--- src/rtl/band_meter_pkg.sv ---
// rtl/band_meter_pkg.sv - shared widths and bus slicing helpers for the band level meter
package band_meter_pkg;

    localparam int NUM_BANDS  = 4;
    localparam int SAMPLE_W   = 16;
    localparam int MAG_W      = 15;
    localparam int BUS_W      = NUM_BANDS * SAMPLE_W;
    localparam int PEAK_BUS_W = NUM_BANDS * MAG_W;

    function automatic logic [SAMPLE_W-1:0] band_sample(input logic [BUS_W-1:0] bus, input int b);
        return bus[b*SAMPLE_W +: SAMPLE_W];
    endfunction

endpackage

--- src/rtl/band_accum.sv ---
// rtl/band_accum.sv - one band: magnitude extract, window accumulator, mean result
// Optional peak register built when LEVEL_PEAK_EN is defined.
module band_accum
    import band_meter_pkg::*;
#(
    parameter int WIN_LOG2 = 4
) (
    input  logic                i_clk,
    input  logic                i_rst,
    input  logic                i_sample_en,
    input  logic                i_close,
    input  logic [SAMPLE_W-1:0] i_sample,
    output logic [MAG_W-1:0]    o_level
`ifdef LEVEL_PEAK_EN
    ,
    output logic [MAG_W-1:0]    o_peak
`endif
);

    localparam int ACC_W = MAG_W + WIN_LOG2;

    logic [MAG_W-1:0] w_mag;
    logic             w_unused_sign;
    logic [ACC_W-1:0] w_sum;
    logic [ACC_W-1:0] r_acc;

    // Sign is dropped, so negative zero reads as magnitude 0.
    assign w_mag         = i_sample[MAG_W-1:0];
    assign w_unused_sign = i_sample[SAMPLE_W-1];
    assign w_sum         = r_acc + ACC_W'(w_mag);
    assign o_level       = w_sum[ACC_W-1:WIN_LOG2];

    always_ff @(posedge i_clk) begin
        if (i_rst) begin
            r_acc <= '0;
        end else if (i_sample_en) begin
            r_acc <= i_close ? '0 : w_sum;
        end
    end

`ifdef LEVEL_PEAK_EN
    logic [MAG_W-1:0] r_peak;
    logic [MAG_W-1:0] w_peak_next;

    assign w_peak_next = (w_mag > r_peak) ? w_mag : r_peak;
    assign o_peak      = w_peak_next;

    always_ff @(posedge i_clk) begin
        if (i_rst) begin
            r_peak <= '0;
        end else if (i_sample_en) begin
            r_peak <= i_close ? '0 : w_peak_next;
        end
    end
`endif

endmodule

--- src/rtl/band_level_meter.sv ---
// rtl/band_level_meter.sv - per-band mean level meter with valid/ready output and sticky overrun
// Define LEVEL_PEAK_EN to build the per-band peak detector; otherwise peak_out is tied to 0.
module band_level_meter
    import band_meter_pkg::*;
#(
    parameter int WIN_LOG2 = 4
) (
    input  logic                  clk_slow,
    input  logic                  rst,
    input  logic                  sample_en,
    input  logic [BUS_W-1:0]      band_in,
    output logic [BUS_W-1:0]      level_out,
    output logic [PEAK_BUS_W-1:0] peak_out,
    output logic                  level_valid,
    input  logic                  level_ready,
    output logic                  overrun
);

    logic [WIN_LOG2-1:0] r_cnt;
    logic [BUS_W-1:0]    r_level;
    logic                r_valid;
    logic                r_overrun;
    logic                w_close;
    logic [MAG_W-1:0]    w_level [NUM_BANDS];
`ifdef LEVEL_PEAK_EN
    logic [MAG_W-1:0]      w_peak [NUM_BANDS];
    logic [PEAK_BUS_W-1:0] r_peak;
`endif

    assign w_close = sample_en && (r_cnt == {WIN_LOG2{1'b1}});

    for (genvar b = 0; b < NUM_BANDS; b++) begin : g_band
        band_accum #(
            .WIN_LOG2    (WIN_LOG2)
        ) u_accum (
            .i_clk       (clk_slow),
            .i_rst       (rst),
            .i_sample_en (sample_en),
            .i_close     (w_close),
            .i_sample    (band_sample(band_in, b)),
            .o_level     (w_level[b])
`ifdef LEVEL_PEAK_EN
            ,
            .o_peak      (w_peak[b])
`endif
        );
    end

    // A load always wins over a transfer; overrun only when the old result was never taken.
    always_ff @(posedge clk_slow) begin
        if (rst) begin
            r_cnt     <= '0;
            r_level   <= '0;
            r_valid   <= 1'b0;
            r_overrun <= 1'b0;
        end else begin
            if (sample_en) begin
                r_cnt <= r_cnt + 1'b1;
            end
            if (w_close) begin
                for (int b = 0; b < NUM_BANDS; b++) begin
                    r_level[b*SAMPLE_W +: SAMPLE_W] <= {1'b0, w_level[b]};
                end
                r_valid <= 1'b1;
                if (r_valid && !level_ready) begin
                    r_overrun <= 1'b1;
                end
            end else if (level_ready) begin
                r_valid <= 1'b0;
            end
        end
    end

`ifdef LEVEL_PEAK_EN
    always_ff @(posedge clk_slow) begin
        if (rst) begin
            r_peak <= '0;
        end else if (w_close) begin
            for (int b = 0; b < NUM_BANDS; b++) begin
                r_peak[b*MAG_W +: MAG_W] <= w_peak[b];
            end
        end
    end
    assign peak_out = r_peak;
`else
    assign peak_out = '0;
`endif

    assign level_out   = r_level;
    assign level_valid = r_valid;
    assign overrun     = r_overrun;

endmodule

--- config.mk ---
export PLATFORM = ihp-sg13g2
export DESIGN_NAME = band_level_meter
export DESIGN_NICKNAME = d
export VERILOG_FILES = /design/src/rtl/band_meter_pkg.sv /design/src/rtl/band_accum.sv /design/src/rtl/band_level_meter.sv
export SDC_FILE = /design/constraint.sdc
export NUM_CORES = 1
export LEC_CHECK = 0
export ABC_CLOCK_PERIOD_IN_PS = 4300
export BUFFER_PORTS_ARGS = -buffer_cell sg13g2_buf_1
export CAP_MARGIN = 20
export CORE_ASPECT_RATIO = 1.1
export CORE_UTILIZATION = 50
export DETAILED_ROUTE_END_ITERATION = 10
export GPL_ROUTABILITY_DRIVEN = 0
export GPL_TIMING_DRIVEN = 0
export PLACE_DENSITY = 0.73
export SYNTH_ARGS = -nofsm -noshare
export SYNTH_HDL_FRONTEND = slang
export SYNTH_SLANG_ARGS = --single-unit
export TNS_END_PERCENT = 50
--- constraint.sdc ---
create_clock -name clk_slow -period 4.3 [get_ports clk_slow]
set_input_delay 0.645 -clock clk_slow [delete_from_list [all_inputs] [get_ports clk_slow]]
set_output_delay 0.645 -clock clk_slow [all_outputs]
set_load 0.005 [all_outputs]
## After elaboration in Yosys (flattened, before gate mapping)

Index checks and enable logic that the tools add are counted.

- Add/subtract/negate cells: 5
- Equality and inequality tests: 1
- Mux-type cells: 6
- Reductions and logical operators: 5

Operators by type and width:

| operator | count |
|---|---|
| $add A19 B15 Y19 | 4 |
| $mux W19 | 4 |
| $add A4 B1 Y4 const B | 1 |
| $eq A4 B4 Y1 const B | 1 |
| $logic_and A1 B1 Y1 | 2 |
| $mux W1 | 2 |
| $reduce_and A2 Y1 | 1 |
| $reduce_bool A2 Y1 | 1 |
| $logic_not A1 Y1 | 1 |

- Output and inout bits: 126
- Register bits after elaboration: 142
- Bits of input ports: 68
- Logic and storage cells: 25

## Depth between registers and ports, before layout

- Word-level depth: 3
- Gate-level depth with buffers: 14
- Mapped depth without buffers: 10

## Hierarchy

From an unflattened synthesis, not the netlist that was laid out.

- Cells, all modules: 1319
- Area total of the unflattened synthesis: 19145.4 sq um

Modules (own cells, without submodules):

| module | sequential area each (sq um) | times used | cells each | area each (sq um) |
|---|---|---|---|---|
| band_accum | 930.8 | 4 | 242 | 3200.1 |
| band_level_meter | 3233.3 | 1 | 351 | 6345.0 |

## Worst setup path after synthesis

No wires, ideal clock.

- Path kind: input to register
- From: input band_in[22]
- To: register g_band[1].u_accum.r_acc[18]
- Path slack: 2.048 ns
- Buffers on the path: 3
- Data required time: 4.178 ns
- Stages on the path: 13
- Library setup time: 0.122 ns
- Arrival: 2.130 ns
- Path through: buf_2 -> or2_1 -> and2_1 -> a21oi_1 -> or4_1 -> o21ai_1 -> and4_1 -> or4_1 -> buf_1 -> nand4_1 -> buf_2 -> nor3_1 -> mux2_1

- Word-level cells in the longest chain between the ends: 2

RTL lines:

| element | RTL line | RTL |
|---|---|---|
| from (decl) | band_level_meter.sv:11 | `input logic [BUS_W-1:0] band_in,` |
| $add A19 B15 Y19 | band_accum.sv:30 | `assign w_sum = r_acc + ACC_W'(w_mag);` |
| $mux W19 | band_accum.sv:37 | `r_acc <= i_close ? '0 : w_sum;` |
| to (signal assigned) | band_accum.sv:37 |  |
| to (decl) | band_accum.sv:25 | `logic [ACC_W-1:0] r_acc;` |

No other way between the ends.
A chain may end at the register's enable or synchronous reset.

## Final worst setup path

- From: input sample_en
- To: register r_level[27], in the netlist level_out[27]

- Word-level cells in the longest chain between the ends: 1

RTL lines:

| element | RTL line | RTL |
|---|---|---|
| from (decl) | band_level_meter.sv:10 | `input logic sample_en,` |
| $logic_and A1 B1 Y1 | band_level_meter.sv:30 | `assign w_close = sample_en && (r_cnt == {WIN_LOG2{1'b1}});` |
| to (signal, indexed assignment) | band_level_meter.sv:62 | `r_level[b*SAMPLE_W +: SAMPLE_W] <= {1'b0, w_level[b]};` |
| to (decl) | band_level_meter.sv:20 | `logic [BUS_W-1:0] r_level;` |

No other way between the ends.

==> results by group <==
Floorplan
  – Die area: 0.0517 mm2
  – DIE WIDTH: 218 um
  – Num ports: 194
  – Core ar.: 0.0359 mm2
  – Num rows: 52
  – Tapcell Cnt: 0
  – Initial core utilization: 51.4%
  – Die Height: 237 um

Yosys
  – Ys flop type: dfrbpq_1
  – Synth Cell Area: 0.0185 mm2
  – Register area share after synthesis: 37.6%
  – #FFs+latches synth: 142
  – Synth Instances: 1378
  – Distinct cells, synth: 35
  – Syn Area/Cell: 13.4 um2
  – Yosys warning total: 1

Placed design
  – Port Buffers: 106
  – Detailed Place HPWL: 39800 um
  – Dpl cells: 1747

Global routing
  – Initial antenna violation count: 0
  – Number of global-route vias before repair: 10400
  – Global Route Usage Sum: 12.9%
  – Largest net degree at the start of global routing: 17
  – Grt total ovfl: 0
  – First-pass GRT wire length: 74900 um

Setup path
  – Critical path startpoint category: input pin
  – CP Data Arrival Time: 3.08 ns
  – Worst path slowest cell: buf_1
  – Critical-path cell list: buf_1 -> buf_1 -> nand3_1 -> nor2_1 -> and2_1 -> buf_1 -> buf_1 -> buf_1 -> buf_1 -> buf_1 -> buf_1 -> buf_1 -> a21oi_1
  – Max stage delay on crit path: 0.31 ns
  – CP Capture Type: flop
  – Most used cell, CP: buf_1
  – Critical path peak fanout: 8
  – Worst Setup Path Type: input pin to flop
  – R2R depth: 11
  – WP data required: 4.53 ns

STA
  – Final setup viols: 0
  – Fin Setup TNS: 0 ns
  – Period utilisation layout: 66.1%
  – Final Hold Viols: 0
  – Worst relative slew slack: 85.2%
  – Pins over their slew limit: 0
  – Post-route minimum period: 2.84 ns
  – Clk_skew: 0.00579 ns
  – Max Freq: 352 MHz
  – Actual slew at the worst max-slew pin: 0.371 ns
  – RSZ-0062 raised after global routing: no
  – Max-fanout violation count: 1

Routing
  – Antenna Violating Nets Remaining: 0
  – Drt wl/cell: 27.6 um
  – Drt first pass iters: 5
  – DR iter-0 viols: 809
  – Drt via density: 5.94
  – DRC viols: 0
  – Vias: 10800
  – Routed wire length: 49900 um

Clocking
  – CTS buffer count: 49
  – CTS tree: built
  – Gates resized, CTS repair: 0
  – Post-CTS Hold Fix Bufs: 0
  – Clk buf depth: 3
  – Clock Root Buffer: buf_8
  – Clock slew at reported path FFs: 0.02 ns
  – Number of clock sinks: 142
  – Post-CTS setup buffer count: 0
  – H-tree depth: 5
  – Worst-Skew Late Latency: 0.37 ns

Pwr
  – Power per cell area: 178 mW/mm2
  – Lkg Pwr: 917 nW
  – Max IR drop VDD: 0.00513 V
  – Total Power: 4.06 mW

Worst hold path
  – Hold path cells: 2
  – HP Class: flop to flop

Finish
  – Non-filler instance count after layout: 1810
  – Layout cell share with drive strength beyond 1: 4.42%
  – Antenna diodes: 0
  – # nets final: 1866
  – Fillers: 1995
  – Syn-to-layout area delta: 23.0%

Outcome
  – Run status: finished with violations
  – Failing checks: max-fanout violations

Run
  – Max-cap violations: 0
[area by class of cell]
cell class | count | area, um2 | area share [%]
tie | 206 | 1500 | 6.57
buffer | 192 | 1440 | 6.33
inverter | 48 | 261 | 1.15
timing repair buffer | 165 | 1200 | 5.27
clock inverter | 14 | 76.2 | 0.335
sequential | 142 | 6960 | 30.6
multi-input combinational | 994 | 9810 | 43.1
clock buffer | 49 | 1500 | 6.61
[registers in the layout (all words and copies together) (netlist names)]
register and flops:
g_band.u_accum.r_acc 76, r_cnt 4, level_out 60, level_valid 1
overrun 1
[layout by cell type (no fill, tap or decap), types with 3 or more instances in the layout]
cell,n
nor2_1,141
buf_2,18
inv_1,62
buf_1,337
xnor2_1,62
dfrbpq_1,142
a21oi_2,3
a21o_1,21
or2_1,17
a21oi_1,127
xor2_1,36
and4_1,11
tielo,64
nand3b_1,11
nand4_1,23
nand2_1,130
nor3_1,50
nand2b_1,16
buf_8,33
and3_1,16
nor4_2,4
a22oi_1,41
or4_1,5
buf_16,16
tiehi,142
o21ai_1,126
mux2_1,10
a221oi_1,14
nor4_1,27
nand3_1,46
and2_1,30
or3_1,21
[routing by layer]
| layer | track usage, % | vias up | wire length [um] |
|---|---|---|---|
| Metal1 | - | 5424 | - |
| Metal2 | 31.9 | 4860 | 24500 |
| Metal3 | 19.7 | 465 | 21700 |
| Metal4 | 1.44 | 7 | 3640 |
| Metal5 | 0 | - | 85 |
[Yosys cell counts (2+ instances only)]
library cell	n	area (um2)
a21o_1	21	267
a21oi_1	127	1150
a21oi_2	3	43.5
a221oi_1	14	203
a22oi_1	41	445
and2_1	30	272
and3_1	16	203
and4_1	11	160
buf_1	172	1250
buf_2	18	163
buf_4	2	29.0
dfrbpq_1	142	6960
inv_1	48	261
mux2_1	10	181
nand2_1	130	943
nand2b_1	16	145
nand3_1	46	417
nand3b_1	11	140
nand4_1	23	250
nor2_1	141	1020
nor2_2	2	21.8
nor2b_1	2	18.1
nor3_1	50	454
nor4_1	27	294
nor4_2	4	87.1
o21ai_1	126	1140
or2_1	17	154
or3_1	21	267
or4_1	5	72.6
xnor2_1	62	900
xor2_1	36	523
[through the flow]
stage / worst slack [ns] / hold slack [ns] / area [um2] / util (%)
2_1_floorplan: 2.05 / 0.274 / 20000 / -
6_report: 1.46 / 0.283 / 22700 / 63.3
3_5_place_dp: 1.15 / 0.284 / 21200 / 58.9
4_1_cts: 1.51 / 0.290 / 22700 / 63.3
5_1_grt: 1.26 / 0.308 / 22700 / 63.3
3_3_place_gp: 1.63 / 0.277 / 20700 / 57.7
[path summary, 6_finish.rpt]
check	from	end	slack, ns
min	level_out[38]	level_out[38]	0.28
max	sample_en	level_out[27]	1.46
max reg2reg	r_cnt[0]	level_out[27]	1.89
min reg2reg	level_out[38]	level_out[38]	0.28
[report_power, final]
part / internal (mW) / total [mW] / switching (mW)
clock network: 1.11 / 1.62 / 0.504
registers: 1.87 / 1.89 / 0.0237
logic: 0.203 / 0.548 / 0.345
total: 3.18 / 4.06 / 0.873
[cell families after synthesis]
group                  count (synthesis)  share of synthesized area [%]
AO/OA/AOI/OAI                        333                           17.7
AND/OR/NAND/NOR                      553                           26.7
flip-flops                           142                           37.6
multiplexers                          10                          0.982
other                                  2                         0.0785
XOR/XNOR                              98                           7.70
buffers and inverters                240                           9.21
[critical path, delay by kind of cell]
family,cells,cell delay (ns)
buf+inv,9,1.79
compound gates,1,0.12
simple gates,3,0.52
No activity file was read; power rests on OpenSTA's default activity.
